This run uses the ASAP7 PDK with modified .lib files. The gates' delay, capacitance and power values were changed, so the results differ from those of the original ASAP7. The other PDK files (.lef, .gds, wire RC) are unchanged.

### src/rtl/pc_fetch_sequencer.sv
// Fetch-stage controller: owns the PC, issues one instruction-memory request at a
// time, buffers the returned word for decode and handles branch redirects.
module pc_fetch_sequencer #(
  parameter logic [31:0] RESET_PC = 32'h0000_0000
) (
  input  logic        clk,
  input  logic        rst_n,
  output logic        imem_req,
  output logic [31:0] imem_addr,
  input  logic        imem_gnt,
  input  logic        imem_rvalid,
  input  logic [31:0] imem_rdata,
  output logic        if_valid,
  output logic [31:0] if_instr,
  output logic [31:0] if_pc,
  input  logic        if_ready,
  input  logic        br_taken,
  input  logic [31:0] br_pc,
  input  logic [31:0] br_imm,
  output logic        misalign
);

  typedef enum logic [1:0] {IDLE, REQ, RESP, HOLD} state_t;

  state_t      state, state_next;
  logic [31:0] pc;
  logic [31:0] target;
  logic [31:0] pc_seq;
  logic        kill;

  assign target    = br_pc + br_imm;
  assign pc_seq    = pc + 32'd4;
  assign imem_addr = pc;

  always_ff @(posedge clk) begin
    if (!rst_n) state <= IDLE;
    else        state <= state_next;
  end

  // A redirect never changes the REQ/HOLD exits except HOLD, where it forces REQ;
  // in RESP it only short-circuits the kill round-trip when rvalid coincides.
  always_comb begin
    state_next = state;
    unique case (state)
      IDLE: state_next = REQ;
      REQ:  if (imem_gnt) state_next = RESP;
      RESP: begin
        if (imem_rvalid) state_next = (br_taken || kill) ? REQ : HOLD;
      end
      HOLD: if (br_taken || if_ready) state_next = REQ;
      default: state_next = IDLE;
    endcase
  end

  always_comb begin
    imem_req = (state == REQ);
    if_valid = (state == HOLD);
  end

  always_ff @(posedge clk) begin
    if (!rst_n) begin
      pc       <= RESET_PC;
      kill     <= 1'b0;
      if_instr <= '0;
      if_pc    <= RESET_PC;
      misalign <= 1'b0;
    end else begin
      misalign <= br_taken && (target[1:0] != 2'b00);
      if (br_taken) begin
        pc <= {target[31:2], 2'b00};
        // Any request already granted must have its response thrown away.
        if (state == REQ && imem_gnt) kill <= 1'b1;
        else if (state == RESP)       kill <= !imem_rvalid;
      end else begin
        unique case (state)
          RESP: begin
            if (imem_rvalid) begin
              if (kill) begin
                kill <= 1'b0;
              end else begin
                if_instr <= imem_rdata;
                if_pc    <= pc;
              end
            end
          end
          HOLD: if (if_ready) pc <= pc_seq;
          default: ;
        endcase
      end
    end
  end

endmodule

### config.mk
export PLATFORM = asap7
export DESIGN_NAME = pc_fetch_sequencer
export DESIGN_NICKNAME = d
export VERILOG_FILES = /design/src/rtl/pc_fetch_sequencer.sv
export SDC_FILE = /design/constraint.sdc
export NUM_CORES = 1
export LEC_CHECK = 0
export BUFFER_PORTS_ARGS = -buffer_cell BUFx4_ASAP7_75t_R
export CORE_MARGIN = 2.5
export CORE_UTILIZATION = 55
export CORNER = WC
export DETAILED_ROUTE_END_ITERATION = 8
export GPL_ROUTABILITY_DRIVEN = 0
export GPL_TIMING_DRIVEN = 0
export PLACE_DENSITY = 0.83
export SLEW_MARGIN = 0
export SYNTH_ARGS = -nofsm -noshare
export SYNTH_HDL_FRONTEND = slang
export SYNTH_SLANG_ARGS = --single-unit
export WC_NLDM_LIB_FILES = /design/modified/asap7sc7p5t_AO_RVT_SS_nldm_211120.lib /design/modified/asap7sc7p5t_INVBUF_RVT_SS_nldm_220122.lib /design/modified/asap7sc7p5t_OA_RVT_SS_nldm_211120.lib /design/modified/asap7sc7p5t_SIMPLE_RVT_SS_nldm_211120.lib /design/modified/asap7sc7p5t_SEQ_RVT_SS_nldm_220123.lib
### constraint.sdc
# times in ps, capacitances in fF
create_clock -name clk -period 890 [get_ports clk]
set_clock_uncertainty 15 [all_clocks]
set_input_delay 133.5 -clock clk [delete_from_list [all_inputs] [get_ports clk]]
set_output_delay 133.5 -clock clk [all_outputs]
set_load 0.5 [all_outputs]
### asap7_excerpts/config.mk
# From asap7/config.mk (excerpt)
# A value set with ?= is a default, which the design's own settings replace.
export DONT_USE_CELLS          = *x1p*_ASAP7* *xp*_ASAP7*
export DONT_USE_CELLS          += SDF* ICG*
export IO_PLACER_H             ?= M4
export IO_PLACER_V             ?= M5
export PLACE_DENSITY ?= 0.60
export MIN_ROUTING_LAYER       ?= M2
export MIN_CLK_ROUTING_LAYER   ?= M4
export MAX_ROUTING_LAYER       ?= M7
### asap7_excerpts/tech.lef
# From asap7/lef/asap7_tech_1x_201209.lef (excerpt)
LAYER M1
  TYPE ROUTING ;
  DIRECTION VERTICAL ;
  PITCH 0.036 ;
  WIDTH 0.018 ;
END M1
LAYER M2
  TYPE ROUTING ;
  DIRECTION HORIZONTAL ;
  WIDTH 0.018 ;
  PITCH 0.045 0.036 ;
END M2
LAYER M3
  TYPE ROUTING ;
  DIRECTION VERTICAL ;
  PITCH 0.036 ;
  WIDTH 0.018 ;
END M3
LAYER M4
  TYPE ROUTING ;
  DIRECTION HORIZONTAL ;
  PITCH 0.048 ;
  WIDTH 0.024 ;
END M4
LAYER M5
  TYPE ROUTING ;
  DIRECTION VERTICAL ;
  PITCH 0.048 ;
  WIDTH 0.024 ;
END M5
LAYER M6
  TYPE ROUTING ;
  DIRECTION HORIZONTAL ;
  PITCH 0.064 ;
  WIDTH 0.032 ;
END M6
LAYER M7
  TYPE ROUTING ;
  DIRECTION VERTICAL ;
  PITCH 0.064 ;
  WIDTH 0.032 ;
  TYPE ROUTING ;
  DIRECTION VERTICAL ;
END M7
# From asap7/lef/asap7sc7p5t_28_R_1x_220121a.lef (excerpt)
SITE asap7sc7p5t
  CLASS CORE ;
  SIZE 0.054 BY 0.270 ;
END asap7sc7p5t
### asap7_excerpts/setRC.tcl
# From asap7/setRC.tcl (excerpt)
# kohm/um and fF/um, for estimates until the routed wires are extracted.
set_layer_rc -layer M2 -resistance 4.62311E-02 -capacitance 1.84542E-01
set_layer_rc -layer M3 -resistance 3.63251E-02 -capacitance 1.53955E-01
set_layer_rc -layer M4 -resistance 2.03083E-02 -capacitance 1.89434E-01
set_layer_rc -layer M5 -resistance 1.93005E-02 -capacitance 1.71593E-01
set_layer_rc -layer M6 -resistance 1.18619E-02 -capacitance 1.76146E-01
set_layer_rc -layer M7 -resistance 1.25311E-02 -capacitance 1.47030E-01
set_wire_rc -signal -resistance 3.23151E-02 -capacitance 1.73323E-01
set_wire_rc -clock -resistance 5.13971E-02 -capacitance 1.44549E-01
### asap7_excerpts/modified/cells.lib
/* modified .lib (not the original values) */
/* An excerpt, not the whole library; the values are the modified ones that the flow read. Cells:
   for some kinds of gate, the type with the most total area after synthesis (run 1). Some cells of
   the worst setup path after synthesis (run 1) are included. Delay tables are given for some arcs
   of that path, cut to the rows and columns near its slews and loads. Of an arc's conditions, only
   those that set its delay on the path are kept. The other tables are samples, cut to their first
   index points. Units and nominal conditions, the same in each file, are given once. Everything
   else is left out. */
/* /design/modified/asap7sc7p5t_AO_RVT_SS_nldm_211120.lib (modified) */
library (asap7sc7p5t_AO_RVT_SS_nldm_211120) {
  delay_model : table_lookup;
  capacitive_load_unit (1,ff);
  leakage_power_unit : "1pW";
  time_unit : "1ps";
  voltage_unit : "1V";
  input_threshold_pct_fall : 50;
  input_threshold_pct_rise : 50;
  nom_voltage : 0.63;
  output_threshold_pct_fall : 50;
  output_threshold_pct_rise : 50;
  slew_lower_threshold_pct_fall : 10;
  slew_lower_threshold_pct_rise : 10;
  slew_upper_threshold_pct_fall : 90;
  slew_upper_threshold_pct_rise : 90;
  lu_table_template (delay_template_7x7_x1) {
    variable_1 : input_net_transition;
    variable_2 : total_output_net_capacitance;
  }
  cell (AO21x1_ASAP7_75t_R) {
    area : 0.08748;
    leakage_power () {
      value : 2361.44;
    }
    pin (Y) {
      direction : output;
      function : "(A1 * A2) + (B)";
      max_capacitance : 46.08;
      timing () {
        related_pin : "A2";
        timing_sense : positive_unate;
        timing_type : combinational;
        cell_rise (delay_template_7x7_x1) {
          index_1 ("20, 40");
          index_2 ("0.72, 1.44, 2.88");
          values ( \
            "43.8367, 51.6483, 66.103", \
            "52.2009, 60.0847, 74.5225" \
          );
        }
      }
    }
    pin (A1) {
      direction : input;
      capacitance : 0.596827;
    }
    pin (A2) {
      direction : input;
      capacitance : 0.612772;
    }
    pin (B) {
      direction : input;
      capacitance : 0.613804;
    }
  }
}
/* /design/modified/asap7sc7p5t_INVBUF_RVT_SS_nldm_220122.lib (modified) */
library (asap7sc7p5t_INVBUF_RVT_SS_nldm_211120) {
  lu_table_template (delay_template_7x7_x1) {
    variable_1 : input_net_transition;
    variable_2 : total_output_net_capacitance;
  }
  power_lut_template (power_template_7x7_x1) {
    variable_1 : input_transition_time;
    variable_2 : total_output_net_capacitance;
  }
  cell (BUFx2_ASAP7_75t_R) {
    area : 0.0729;
    leakage_power () {
      value : 2395.09;
    }
    pin (Y) {
      direction : output;
      function : "A";
      max_capacitance : 92.16;
      internal_power () {
        related_pin : "A";
        rise_power (power_template_7x7_x1) {
          index_1 ("5, 10, 20");
          index_2 ("1.44, 2.88");
          values ( \
            "0.123241, 0.128854", \
            "0.121537, 0.126962", \
            "0.117788, 0.122386" \
          );
        }
      }
    }
    pin (A) {
      direction : input;
      capacitance : 0.53689;
    }
  }
  cell (BUFx6f_ASAP7_75t_R) {
    area : 0.1458;
    pin (Y) {
      direction : output;
      function : "A";
      max_capacitance : 184.32;
      timing () {
        related_pin : "A";
        timing_sense : positive_unate;
        timing_type : combinational;
        cell_fall (delay_template_7x7_x1) {
          index_1 ("10, 20, 40, 80");
          index_2 ("2.88, 5.76");
          values ( \
            "41.5332, 46.9747", \
            "47.2454, 52.7957", \
            "58.5296, 64.1178", \
            "75.1459, 81.1543" \
          );
        }
      }
    }
    pin (A) {
      direction : input;
      capacitance : 1.18639;
    }
  }
  cell (INVx1_ASAP7_75t_R) {
    area : 0.04374;
    leakage_power () {
      value : 721.301;
    }
    pin (Y) {
      direction : output;
      function : "!A";
      max_capacitance : 46.08;
      timing () {
        related_pin : "A";
        timing_sense : negative_unate;
        timing_type : combinational;
        cell_rise (delay_template_7x7_x1) {
          index_1 ("5, 10, 20");
          index_2 ("0.72, 1.44");
          values ( \
            "10.1348, 14.9158", \
            "11.9396, 16.7536", \
            "15.5142, 20.4294" \
          );
        }
      }
    }
    pin (A) {
      direction : input;
      capacitance : 0.538252;
    }
  }
}
/* /design/modified/asap7sc7p5t_OA_RVT_SS_nldm_211120.lib (modified) */
library (asap7sc7p5t_OA_RVT_SS_nldm_211120) {
  lu_table_template (delay_template_7x7_x1) {
    variable_1 : input_net_transition;
    variable_2 : total_output_net_capacitance;
  }
  power_lut_template (power_template_7x7_x1) {
    variable_1 : input_transition_time;
    variable_2 : total_output_net_capacitance;
  }
  cell (OA211x2_ASAP7_75t_R) {
    area : 0.11664;
    leakage_power () {
      value : 2603.88;
    }
    pin (Y) {
      direction : output;
      function : "(A1 * B * C) + (A2 * B * C)";
      max_capacitance : 92.16;
      timing () {
        related_pin : "A1";
        timing_sense : positive_unate;
        timing_type : combinational;
        cell_rise (delay_template_7x7_x1) {
          index_1 ("5, 10, 20");
          index_2 ("1.44, 2.88, 5.76");
          values ( \
            "38.2122, 44.802, 55.8327", \
            "39.6136, 46.1872, 57.2312", \
            "42.6045, 49.1973, 60.2221" \
          );
        }
      }
      internal_power () {
        related_pin : "C";
        when : "(!A1 * A2 * B)";
        rise_power (power_template_7x7_x1) {
          index_1 ("5, 10, 20");
          index_2 ("1.44, 2.88, 5.76");
          values ( \
            "0.177371, 0.182019, 0.188628", \
            "0.176537, 0.181199, 0.187869", \
            "0.175068, 0.1801, 0.186677" \
          );
        }
      }
    }
    pin (A1) {
      direction : input;
      capacitance : 0.348439;
    }
    pin (A2) {
      direction : input;
      capacitance : 0.37068;
    }
    pin (B) {
      direction : input;
      capacitance : 0.281005;
    }
    pin (C) {
      direction : input;
      capacitance : 0.28887;
    }
  }
}
/* /design/modified/asap7sc7p5t_SIMPLE_RVT_SS_nldm_211120.lib (modified) */
library (asap7sc7p5t_SIMPLE_RVT_SS_nldm_211120) {
  lu_table_template (delay_template_7x7_x1) {
    variable_1 : input_net_transition;
    variable_2 : total_output_net_capacitance;
  }
  cell (AND2x2_ASAP7_75t_R) {
    area : 0.08748;
    leakage_power () {
      value : 3749.04;
    }
    pin (Y) {
      direction : output;
      function : "(A * B)";
      max_capacitance : 92.16;
    }
    pin (A) {
      direction : input;
      capacitance : 0.465396;
    }
    pin (B) {
      direction : input;
      capacitance : 0.510004;
    }
  }
  cell (AND4x2_ASAP7_75t_R) {
    area : 0.11664;
    pin (Y) {
      direction : output;
      function : "(A * B * C * D)";
      max_capacitance : 92.16;
      timing () {
        related_pin : "B";
        timing_sense : positive_unate;
        timing_type : combinational;
        cell_rise (delay_template_7x7_x1) {
          index_1 ("20, 40");
          index_2 ("1.44, 2.88, 5.76");
          values ( \
            "85.7139, 97.5451, 116.831", \
            "93.1302, 105.202, 124.382" \
          );
        }
      }
    }
    pin (A) {
      direction : input;
      capacitance : 0.573995;
    }
    pin (B) {
      direction : input;
      capacitance : 0.530551;
    }
    pin (C) {
      direction : input;
      capacitance : 0.526777;
    }
    pin (D) {
      direction : input;
      capacitance : 0.545157;
    }
  }
  cell (MAJx2_ASAP7_75t_R) {
    area : 0.13122;
    leakage_power () {
      value : 3121.15;
    }
    pin (Y) {
      direction : output;
      function : "(A * B) + (A * C) + (B * C)";
      max_capacitance : 92.16;
      timing () {
        related_pin : "A";
        timing_sense : positive_unate;
        timing_type : combinational;
        cell_rise (delay_template_7x7_x1) {
          index_1 ("5, 10, 20");
          index_2 ("1.44, 2.88, 5.76");
          values ( \
            "34.881, 41.3595, 52.5782", \
            "36.5589, 43.0194, 54.2518", \
            "40.0757, 46.522, 57.7331" \
          );
        }
      }
    }
    pin (A) {
      direction : input;
      capacitance : 0.439145;
    }
    pin (B) {
      direction : input;
      capacitance : 0.826522;
    }
    pin (C) {
      direction : input;
      capacitance : 0.697271;
    }
  }
  cell (NAND2x1_ASAP7_75t_R) {
    area : 0.08748;
    leakage_power () {
      value : 1397.26;
    }
    pin (Y) {
      direction : output;
      function : "(!A) + (!B)";
      max_capacitance : 46.08;
      timing () {
        related_pin : "A";
        timing_sense : negative_unate;
        timing_type : combinational;
        cell_rise (delay_template_7x7_x1) {
          index_1 ("5, 10, 20");
          index_2 ("0.72, 1.44");
          values ( \
            "18.1154, 23.8596", \
            "20.1053, 25.8988", \
            "24.3866, 30.145" \
          );
        }
      }
    }
    pin (A) {
      direction : input;
      capacitance : 0.924899;
    }
    pin (B) {
      direction : input;
      capacitance : 0.924444;
    }
  }
  cell (NOR2x1_ASAP7_75t_R) {
    area : 0.08748;
    leakage_power () {
      value : 2488.66;
    }
    pin (Y) {
      direction : output;
      function : "(!A * !B)";
      max_capacitance : 46.08;
      timing () {
        related_pin : "A";
        timing_sense : negative_unate;
        timing_type : combinational;
        cell_rise (delay_template_7x7_x1) {
          index_1 ("5, 10, 20");
          index_2 ("0.72, 1.44");
          values ( \
            "17.8492, 23.8013", \
            "19.9383, 25.9346", \
            "23.5548, 29.5959" \
          );
        }
      }
    }
    pin (A) {
      direction : input;
      capacitance : 1.02482;
    }
    pin (B) {
      direction : input;
      capacitance : 1.04166;
    }
  }
  cell (OR3x1_ASAP7_75t_R) {
    area : 0.08748;
    leakage_power () {
      value : 1706.47;
    }
    pin (Y) {
      direction : output;
      function : "(A) + (B) + (C)";
      max_capacitance : 46.08;
    }
    pin (A) {
      direction : input;
      capacitance : 0.455819;
    }
    pin (B) {
      direction : input;
      capacitance : 0.424049;
    }
    pin (C) {
      direction : input;
      capacitance : 0.424482;
    }
  }
  cell (OR4x1_ASAP7_75t_R) {
    area : 0.10206;
    pin (Y) {
      direction : output;
      function : "(A) + (B) + (C) + (D)";
      max_capacitance : 46.08;
      timing () {
        related_pin : "D";
        timing_sense : positive_unate;
        timing_type : combinational;
        cell_fall (delay_template_7x7_x1) {
          index_1 ("20, 40, 80");
          index_2 ("1.44, 2.88, 5.76");
          values ( \
            "79.2275, 91.3416, 111.406", \
            "83.0605, 95.1652, 115.229", \
            "89.7358, 101.885, 122.064" \
          );
        }
      }
    }
    pin (A) {
      direction : input;
      capacitance : 0.45981;
    }
    pin (B) {
      direction : input;
      capacitance : 0.4232;
    }
    pin (C) {
      direction : input;
      capacitance : 0.419858;
    }
    pin (D) {
      direction : input;
      capacitance : 0.435705;
    }
  }
  cell (TIELOx1_ASAP7_75t_R) {
    area : 0.04374;
    leakage_power () {
      value : 3.45001;
    }
    pin (L) {
      direction : output;
      function : "0";
    }
  }
  cell (XNOR2x1_ASAP7_75t_R) {
    area : 0.17496;
    pin (Y) {
      direction : output;
      function : "(A * B) + (!A * !B)";
      max_capacitance : 46.08;
      timing () {
        related_pin : "B";
        timing_sense : negative_unate;
        timing_type : combinational;
        when : "!A";
        cell_rise (delay_template_7x7_x1) {
          index_1 ("20, 40, 80");
          index_2 ("0.72, 1.44");
          values ( \
            "22.8949, 28.7054", \
            "27.8978, 34.5953", \
            "34.6266, 42.8523" \
          );
        }
      }
    }
    pin (A) {
      direction : input;
      capacitance : 1.54634;
    }
    pin (B) {
      direction : input;
      capacitance : 1.55613;
    }
  }
  cell (XOR2x2_ASAP7_75t_R) {
    area : 0.16038;
    leakage_power () {
      value : 6780.55;
    }
    pin (Y) {
      direction : output;
      function : "(A * !B) + (!A * B)";
      max_capacitance : 92.16;
    }
    pin (A) {
      direction : input;
      capacitance : 0.940453;
    }
    pin (B) {
      direction : input;
      capacitance : 1.00028;
    }
  }
}
/* /design/modified/asap7sc7p5t_SEQ_RVT_SS_nldm_220123.lib (modified) */
library (asap7sc7p5t_SEQ_RVT_SS_nldm_220123) {
  lu_table_template (delay_template_7x7) {
    variable_1 : input_net_transition;
    variable_2 : total_output_net_capacitance;
  }
  power_lut_template (passive_power_template_7x1) {
    variable_1 : input_transition_time;
  }
  cell (DFFHQNx1_ASAP7_75t_R) {
    area : 0.2916;
    leakage_power () {
      value : 3746.41;
    }
    pin (QN) {
      direction : output;
      function : "IQN";
      max_capacitance : 46.08;
      timing () {
        related_pin : "CLK";
        timing_sense : non_unate;
        timing_type : rising_edge;
        cell_fall (delay_template_7x7) {
          index_1 ("5, 10, 20");
          index_2 ("1.44, 2.88, 5.76");
          values ( \
            "102.744, 120.138, 145.461", \
            "105.15, 122.561, 147.891", \
            "109.963, 127.361, 152.701" \
          );
        }
      }
    }
    pin (CLK) {
      direction : input;
      capacitance : 0.361777;
      internal_power () {
        when : "(!D * !QN)";
        fall_power (passive_power_template_7x1) {
          index_1 ("5, 10");
          values ( \
            "0.71757, 0.714226" \
          );
        }
      }
    }
    pin (D) {
      direction : input;
      capacitance : 0.425028;
    }
    ff (IQN,IQNN) {
      clocked_on : "CLK";
      next_state : "!D";
    }
  }
}
# results with the modified .lib
## Word-level counts from Yosys, hierarchy flattened

Cells that the tools add are included.

| storage, ports and cells | value |
|---|---|
| flip-flop bits (word level) | 100 |
| word-level logic and storage cells | 49 |

| cells by class | value |
|---|---|
| $add $sub $neg | 2 |
| equal/unequal tests | 6 |
| muxes and demuxes | 13 |
| bitwise gates (word level) | 3 |
| reductions and logical operators | 18 |

Operators with widths:

| operator | count |
|---|---|
| $mux W32 | 3 |
| $add A32 B3 Y32 const B | 1 |
| $add A32 B32 Y32 | 1 |
| $reduce_bool A2 Y1 | 6 |
| $mux W2 | 4 |
| $pmux W2 S4 | 1 |
| $reduce_and A3 Y1 | 2 |
| $mux W1 | 5 |
| $eq A2 B2 Y1 const B | 2 |
| $ne A2 B1 Y1 const B | 2 |
| $reduce_and A2 Y1 | 2 |
| $reduce_and A4 Y1 | 1 |
| $not A1 Y1 | 3 |
| $eq A2 B1 Y1 const B | 1 |
| $logic_and A1 B1 Y1 | 2 |
| $logic_not A2 Y1 | 1 |
| $logic_or A1 B1 Y1 | 2 |
| $ne A2 B2 Y1 const B | 1 |
| $reduce_or A2 Y1 | 1 |
| $logic_not A1 Y1 | 1 |

## Logic depth before layout (Yosys ltp)

Gate-level depths: netlist (run 1).

| logic depth | value |
|---|---|
| depth in word-level cells | 4 |
| gate-level depth with buffers | 10 |
| depth with buffers taken out | 8 |

## Least setup slack after synthesis (run 1)

OpenSTA, ideal clock, no wires.

| timing | value |
|---|---|
| path type | register to register |
| start point | register pc[2], in the netlist imem_addr[2] |
| end point | register pc[31], in the netlist imem_addr[31] |
| setup time | 39.7 ps |
| arrival | 769.6 ps |
| required time | 835.3 ps |
| setup slack | 65.7 ps |
| cell stages (with the launch flop) | 10 |
| buffers on the path | 1 |
| cell sequence | DFFHQNx1 > OR4x1 > OR4x1 > OR4x1 > BUFx6f > OR5x1 > OR4x1 > XNOR2x1 > AO21x1 > AND4x2 |

| on the way | value |
|---|---|
| word-level cells in the longest chain between the ends | 4 |

RTL lines:

| element | RTL line | RTL |
|---|---|---|
| start, declared | 26 | `logic [31:0] pc;` |
| start signal, assigned | 70 | `pc <= {target[31:2], 2'b00};` |
| start signal, assigned | 86 | `HOLD: if (if_ready) pc <= pc_seq;` |
| $add A32 B3 Y32 | 32 | `assign pc_seq = pc + 32'd4;` |
| $mux W32 | 86 |  |
| $mux W32 | 75 | `unique case (state)` |
| $mux W32 | 69 | `if (br_taken) begin` |

No other way between the ends. The select of a mux whose other input is x is not followed.
A chain may end at the register's enable or synchronous reset.

## Worst setup path after layout (run 1)

Same ends and word-level chain as after synthesis.

## Cells and area after synthesis (run 1), for the excerpt's cell types

Instances and area:

| library cell | count | area (um2) |
|---|---|---|
| DFFHQNx1 | 96 | 27.994 |
| OA211x2 | 84 | 9.798 |
| BUFx2 | 122 | 8.894 |
| XOR2x2 | 49 | 7.859 |
| NAND2x1 | 75 | 6.561 |
| AND2x2 | 63 | 5.511 |
| AO21x1 | 55 | 4.811 |
| INVx1 | 100 | 4.374 |
| MAJx2 | 31 | 4.068 |
| OR3x1 | 23 | 2.012 |
| OR4x1 | 11 | 1.123 |
| NOR2x1 | 4 | 0.350 |
| XNOR2x1 | 2 | 0.350 |
| BUFx6f | 1 | 0.146 |
| AND4x2 | 1 | 0.117 |
| TIELOx1 | 1 | 0.044 |
| other types (20) | 158 | 19.173 |
| all cells | 876 | 103.183 |

## Cell delays on the worst setup path before layout (run 1)

OpenSTA, ideal clock, no wires.

| start of the path | value |
|---|---|
| path type | register to register |
| launch clock arrival | 0.0 ps |

Arc by arc:

| library cell | arc | transitions | slew at the input (ps) | fanout | output load (fF) | arc delay (ps) |
|---|---|---|---|---|---|---|
| DFFHQNx1 | CLK -> QN | rise -> fall | 0.0 | 4 | 2.45 | 112.5 |
| OR4x1 | A -> Y | fall -> fall | 67.2 | 3 | 1.64 | 86.3 |
| OR4x1 | D -> Y | fall -> fall | 39.5 | 7 | 3.33 | 98.2 |
| OR4x1 | A -> Y | fall -> fall | 58.8 | 1 | 1.19 | 79.3 |
| BUFx6f | A -> Y | fall -> fall | 33.6 | 8 | 4.15 | 57.4 |
| OR5x1 | D -> Y | fall -> fall | 24.3 | 3 | 1.70 | 98.9 |
| OR4x1 | D -> Y | fall -> fall | 44.4 | 1 | 1.56 | 84.8 |
| XNOR2x1 | B -> Y | fall -> rise | 38.7 | 1 | 0.61 | 26.6 |
| AO21x1 | A2 -> Y | rise -> rise | 32.1 | 1 | 0.53 | 46.8 |
| AND4x2 | B -> Y | rise -> rise | 24.1 | 1 | 0.43 | 78.9 |

| at the end point | value |
|---|---|
| arrival | 769.6 ps |
| required time | 835.3 ps |
| setup slack | 65.7 ps |

# results with the modified .lib
==> reports/qor.yml, run 1 <==
status: "finished clean"
critPathMaxFanout: 8
period_share_pct: 98.88
grt_util_m2_pct: 19.31
use_m4_pct: 3.451
ir_worst_vdd_mv: 0.9458
async_flop_share_pct: 0
viasPerCell: 6.838
synth-seq-cells: 96
cp_cell_sequence: "OR4x1, OR4x1, OR4x1, BUFx6f, OR5x1, OR4x1, XNOR2x1, AO21x1, AND4x2"
first_pass_iters: 4
finalWorstSetupSlack_ps: 9.980
grt_pass1_wl_mm: 3.785
clockRootBuffer: "BUFx4"
syn-cell-area_um2: 103.2
m3_usage_pct: 15.63
synth_top_cell_by_area: "DFFHQNx1"
antennaDiodeCount: 0
yosysSeqAreaShare_pct: 27.13
sw_frac_of_total_pct: 21.57
wire_per_inst_um: 2.130
drt-initial-drc-count: 178
synth_adder_area_share_pct: 3.942
synth_compound_area_share_pct: 22.98
cpMaxStageDelayCell: "DFFHQNx1"
seq_area_um2: 27.99
p_comb_share_pct: 29.6
grt_pass1_vias: 7250
crit_cells: 9
start_util_pct: 57.31
holdWs_ps: 31.89
rows: 49
synthTopCellsByArea: "DFFHQNx1, OA211x2, BUFx2, XOR2x2, NAND2x1"
drive_gt1_share_pct: 59.12
route.detailed.drc: 0
worstPathArrival_ps: 1004
crit_buf_inv: 1
p_per_area_nw_per_um2: 2594
fillers: 1051
critPathMaxStageDelay_ps: 138
area_delta_synth_final_pct: 24.16
final_core_util_pct: 71.16
timing.fmax_ghz: 1.136
port_buffers: 195
wl_mm: 2.533
synth_top_area_share_pct: 27.13
setup_viol: 0
overflow: 0
cts_inserted_buffers: 9
hold_path_class: "primary input to register"
yosysUniqueCellTypes: 36
endpoint_kind: "register"
drv_slew: 0
cts_sinks: 96
place_ws_ps: 27.04
p_int_uw: 258.1
synth_common_cells: "BUFx2, INVx1, DFFHQNx1, OA211x2, NAND2x1"
clk_latency_ps: 169
pwr-share-seq_pct: 53.3
coreArea_um2: 180.0
hold_viol: 0
syn_area_per_cell_um2: 0.1178
clock_power_share_pct: 17.1
netlist_instances: 876
synth_warnings: 1
p_sw_uw: 71.69
synth-xor-area-share_pct: 12.31
cts_tree: "done"
ant_nets: 0
clk_pin_slew_ps: 65
h-tree-depth: 3
finalCriticalPeriod_ps: 880.0
multi_input_area_um2: 61.64
leakage_uw: 2.533
die_h_um: 18.70
setup_tns_ps: 0
crit_top_cell: "OR4x1"
crit_type: "register to register"
critPathLaunchType: "register"
ys.flop_type: "DFFHQNx1"
grt_usage_pct: 8.429
ff2ff_path_depth: 9
synth-simple-area-share_pct: 20.52
cpLargestDelayFamily: "simple AND/OR/NAND/NOR gates"
grt-busiest-layer: "M2"
cts_resized: 0
grt_start_max_net_pins: 17
die_width_um: 18.70
p_total_uw: 332.3
pin_count: 201
max-clock-path-buffers: 2
worst_slew_pin_slew_ps: 140.8
synth_comb_area_leader: "compound AO/OA/AOI/OAI gates"
via_count: 8130
synth_most_common_cell: "BUFx2"
holdPathStages: 3
finalNetCount: 1188
die-area_um2: 349.5
max_cap_viol_count: 0
hpwlAfterDp_mm: 2.157
worstPathRequired_ps: 1014
r2r_setup_slack_ps: 10
maxSlewHeadroom_pct: 55.99
## power by group through the flow
stage / clock, uW / combinational, uW / sequential [uW]
CTS: 57.5 / 98.6 / 177
global placement: 0 / 97.7 / 184
finish: 56.9 / 98.4 / 177
global route: 60.6 / 103 / 178
floorplan: 0 / 69.9 / 183
detailed placement: 0 / 98.3 / 184
## metal layers
layer / vias up / wire length [um] / part of all wire (%)
M7: - / 0 / 0
M6: 0 / 0 / 0
M5: 0 / 127 / 5.0
M4: 89 / 326 / 13
M3: 478 / 1088 / 43
M2: 4270 / 990 / 39
M1: 3293 / - / -
## per-stage QoR
stage          cells  cell area (um2)
5_1_grt         1189            128.1
4_1_cts         1188            128.0
2_1_floorplan    879            103.3
3_5_place_dp    1172            126.1
6_report        1189            128.1
3_3_place_gp    1172            126.1
## layout make-up
type,count,share of cell area [%]
Multi-Input combinational cell,555,48.12
Tie cell,4,0.1366
Inverter,100,3.414
Clock buffer,12,1.332
Buffer,124,7.124
Sequential cell,96,21.85
Timing Repair Buffer,196,15.59
Clock inverter,4,0.2048
Tap cell,98,2.231
## timing repair
| item | in CTS | in global routing |
|---|---|---|
| setup endpoints to repair | 0 | 1 |
| hold buffers | 0 | 0 |
| setup buffers | 0 | 1 |
## worst paths after layout
| check | start | end |
|---|---|---|
| max reg2reg | imem_addr[2] | imem_addr[31] |
| min reg2reg | kill | kill |
| min | if_ready | state[1] |
| max | imem_addr[2] | imem_addr[31] |
## cells by family (layout without fill, tap and decap cells)
group | after synthesis | in the layout
xor gates and xnor gates | 79 | 79
adders and majority gates | 31 | 31
and+or+nand+nor | 236 | 236
AOI/OAI and AO/OA | 209 | 209
buffers and inverters | 224 | 436
other | 1 | 4
DFF | 96 | 96
## registers in the layout, summed over array words and instances, names as in the netlist
signal	cells
imem_addr	30
if_instr	32
kill	1
if_pc	30
state	2
misalign	1
## tightest hold or removal path: cells and delay by family
family | cells | cell delay (ps)
buffers and inverters | 1 | 51
and+or+nand+nor | 1 | 36
AOI/OAI and AO/OA | 1 | 34
## cells in the final DEF (no fill, tap or decap), types with 2 or more instances in the layout
master    instances
BUFx4           204
BUFx2           123
BUFx12f           3
XNOR2x1           2
AO221x1          13
OAI21x1           9
XNOR2x2          28
INVx3             2
XOR2x2           49
INVx1           100
NAND2x1          75
AND3x1           28
TIELOx1           4
AOI21x1           4
AOI211x1          4
AND4x1            6
DFFHQNx1         96
AND2x2           63
OR3x1            23
NOR2x1            4
INVx2             2
OR5x1             5
AO31x2            2
OA21x2           29
AO21x1           55
AO211x2           3
MAJx2            31
OA211x2          84
AO32x1            2
OR4x1            11
OR2x2            18
Note: power is estimated with default switching activity, not from simulation.
==> inputs of run 2 (changes only) <==
--- a/config.mk
+++ b/config.mk
@@ -5,14 +5,15 @@
 export SDC_FILE = /design/constraint.sdc
 export NUM_CORES = 1
 export LEC_CHECK = 0
+export ABC_AREA = 1
 export BUFFER_PORTS_ARGS = -buffer_cell BUFx4_ASAP7_75t_R
 export CORE_MARGIN = 2.5
-export CORE_UTILIZATION = 55
+export CORE_UTILIZATION = 60
 export CORNER = WC
 export DETAILED_ROUTE_END_ITERATION = 8
 export GPL_ROUTABILITY_DRIVEN = 0
 export GPL_TIMING_DRIVEN = 0
-export PLACE_DENSITY = 0.83
+export PLACE_DENSITY = 0.87
 export SLEW_MARGIN = 0
 export SYNTH_ARGS = -nofsm -noshare
 export SYNTH_HDL_FRONTEND = slang
==> constraint.sdc (replaced) <==
# times in ps, capacitances in fF
create_clock -name clk -period 1050 [get_ports clk]
set_clock_uncertainty 15 [all_clocks]
set_input_delay 157.5 -clock clk [delete_from_list [all_inputs] [get_ports clk]]
set_output_delay 157.5 -clock clk [all_outputs]
set_load 0.5 [all_outputs]
# results with the modified .lib
==> reports/qor.yml, run 2 <==
status: "finished clean"
worstPathArrival_ps: 818
leakage_uw: 2.612
area_delta_synth_final_pct: 20.18
yosysUniqueCellTypes: 35
rows: 52
die_h_um: 19.31
hold_path_class: "primary input to register"
maxSlewHeadroom_pct: 52.21
fillers: 1097
drt-initial-drc-count: 144
finalCriticalPeriod_ps: 689.8
start_util_pct: 61.36
crit_type: "register to register"
period_share_pct: 65.69
critPathMaxStageDelay_ps: 159
setup_viol: 0
via_count: 9357
synth_adder_area_share_pct: 0.2137
cts_sinks: 96
synthTopCellsByArea: "DFFHQNx1, NAND2x1, OAI21x1, INVx1, OA211x2"
grt_pass1_vias: 8627
pin_count: 201
route.detailed.drc: 0
port_buffers: 195
layout.cells.non_filler: 1490
synth_top_cell_by_area: "DFFHQNx1"
yosysSeqAreaShare_pct: 22.79
die_width_um: 19.31
die-area_um2: 372.8
grt_start_max_net_pins: 16
clk_latency_ps: 169
max-clock-path-buffers: 2
coreArea_um2: 200.2
largest_reg_flops: 32
synth_warnings: 1
clockRootBuffer: "BUFx4"
async_flop_share_pct: 0
synth-simple-area-share_pct: 25.28
final_area_um2: 147.6
post-cts-setup-buffer-count: 0
place_inst: 1475
syn-cell-area_um2: 122.8
antennaDiodeCount: 0
synth-seq-cells: 96
rsz0062_at_grt: "no"
postCtsHoldBufs: 0
synth_compound_area_share_pct: 25.71
synth_top_area_share_pct: 22.79
ys.flop_type: "DFFHQNx1"
synth_comb_area_leader: "compound AO/OA/AOI/OAI gates"
timing.fmax_ghz: 1.450
p_per_area_nw_per_um2: 1956
final_core_util_pct: 73.75
viasPerCell: 6.280
cts_tree: "done"
finalNetCount: 1484
cts_resized: 0
top_register: "if_instr"
p_total_uw: 288.7
h-tree-depth: 3
drive_gt1_share_pct: 34.56
hpwlAfterDp_mm: 2.449
endpoint_kind: "register"
grt_usage_pct: 8.818
critPathLaunchType: "register"
grt_pass1_wl_mm: 4.266
hold_viol: 0
cp_cell_sequence: "NOR2x2, NAND2x2, NOR2x2, NAND2x2, INVx2, NAND2x1, XOR2x2, AO21x1, OAI21x1, NAND2x1, INVx2"
netlist_instances: 1173
drv_slew: 0
worst_slew_pin_slew_ps: 152.9
cpLargestDelayFamily: "simple AND/OR/NAND/NOR gates"
critPathMaxFanout: 7
max_cap_viol_count: 0
cpMaxStageDelayCell: "DFFHQNx1"
first_pass_iters: 4
clk_pin_slew_ps: 66
overflow: 0
worstPathRequired_ps: 1178
wl_mm: 2.767
setup_tns_ps: 0
wire_per_inst_um: 1.857
synth_most_common_cell: "INVx1"
layout_common_cells: "INVx1, NAND2x1, BUFx4"
post_dp_cell_area_um2: 145.9
crit_buf_inv: 2
ir_worst_vdd_mv: 0.8300
final_common_cell: "INVx1"
cts_inserted_buffers: 9
syn_area_per_cell_um2: 0.1047
synth-xor-area-share_pct: 9.425
synth_common_cells: "INVx1, NAND2x1, OAI21x1, DFFHQNx1, NOR2x1"
ant_nets: 0
## run 2: final timing paths
kind	from	end	slack, ps	cells after the start
max	imem_addr[2]	imem_addr[19]	360	11
max reg2reg	imem_addr[2]	imem_addr[19]	360	11
min reg2reg	kill	kill	132	2
min	imem_gnt	state[1]	55	4
## run 2: power by group
group	leakage (uW)	switching, uW	total [uW]	internal (uW)
Combinational	2.27	45.1	94.3	46.9
Sequential	0.302	4.68	150	145
Clock	0.0373	25.3	44.5	19.2
Total	2.61	75.1	289	211
## run 2: worst register-to-register path, stage delays in order, from the launching register on
cell and delay (ps):
DFFHQNx1 159, NOR2x2 62, NAND2x2 65, NOR2x2 69
NAND2x2 63, INVx2 27, NAND2x1 33, XOR2x2 61
AO21x1 58, OAI21x1 18, NAND2x1 21, INVx2 12
## run 2: kinds of logic after synthesis
| group | Yosys count |
|---|---|
| AO/OA/AOI/OAI | 283 |
| XOR/XNOR | 72 |
| adder cells (fa/ha/maj) | 2 |
| buffers and inverters | 376 |
| flip-flops | 96 |
| other | 1 |
| AND/OR/NAND/NOR | 343 |
## run 2: cell type report
class	instances	area, um2	share of cell area [%]
Buffer	99	8.048	5.452
Clock buffer	12	1.516	1.027
Clock inverter	3	0.2041	0.1383
Inverter	277	12.26	8.307
Multi-Input combinational cell	700	74.47	50.45
Sequential cell	96	27.99	18.96
Tap cell	104	3.033	2.055
Tie cell	4	0.1750	0.1185
Timing Repair Buffer	195	19.90	13.48
## run 2: metrics by stage
step	setup slack, ps	hold WS (ps)
floorplan	421.9	121.3
global placement	355.7	130.9
detailed placement	352.3	133.2
CTS	363.9	51.22
global route	334.4	49.10
finish	360.2	55.16
## run 2: routing by layer
metal / global-route usage [%] / vias up / wire (um)
M4: 2.503 / 86 / 285
M5: 2.332 / 0 / 116
M1: - / 3957 / -
M2: 20.61 / 4813 / 1118
M7: 0 / - / 0
M3: 17.29 / 501 / 1247
M6: 0 / 0 / 0
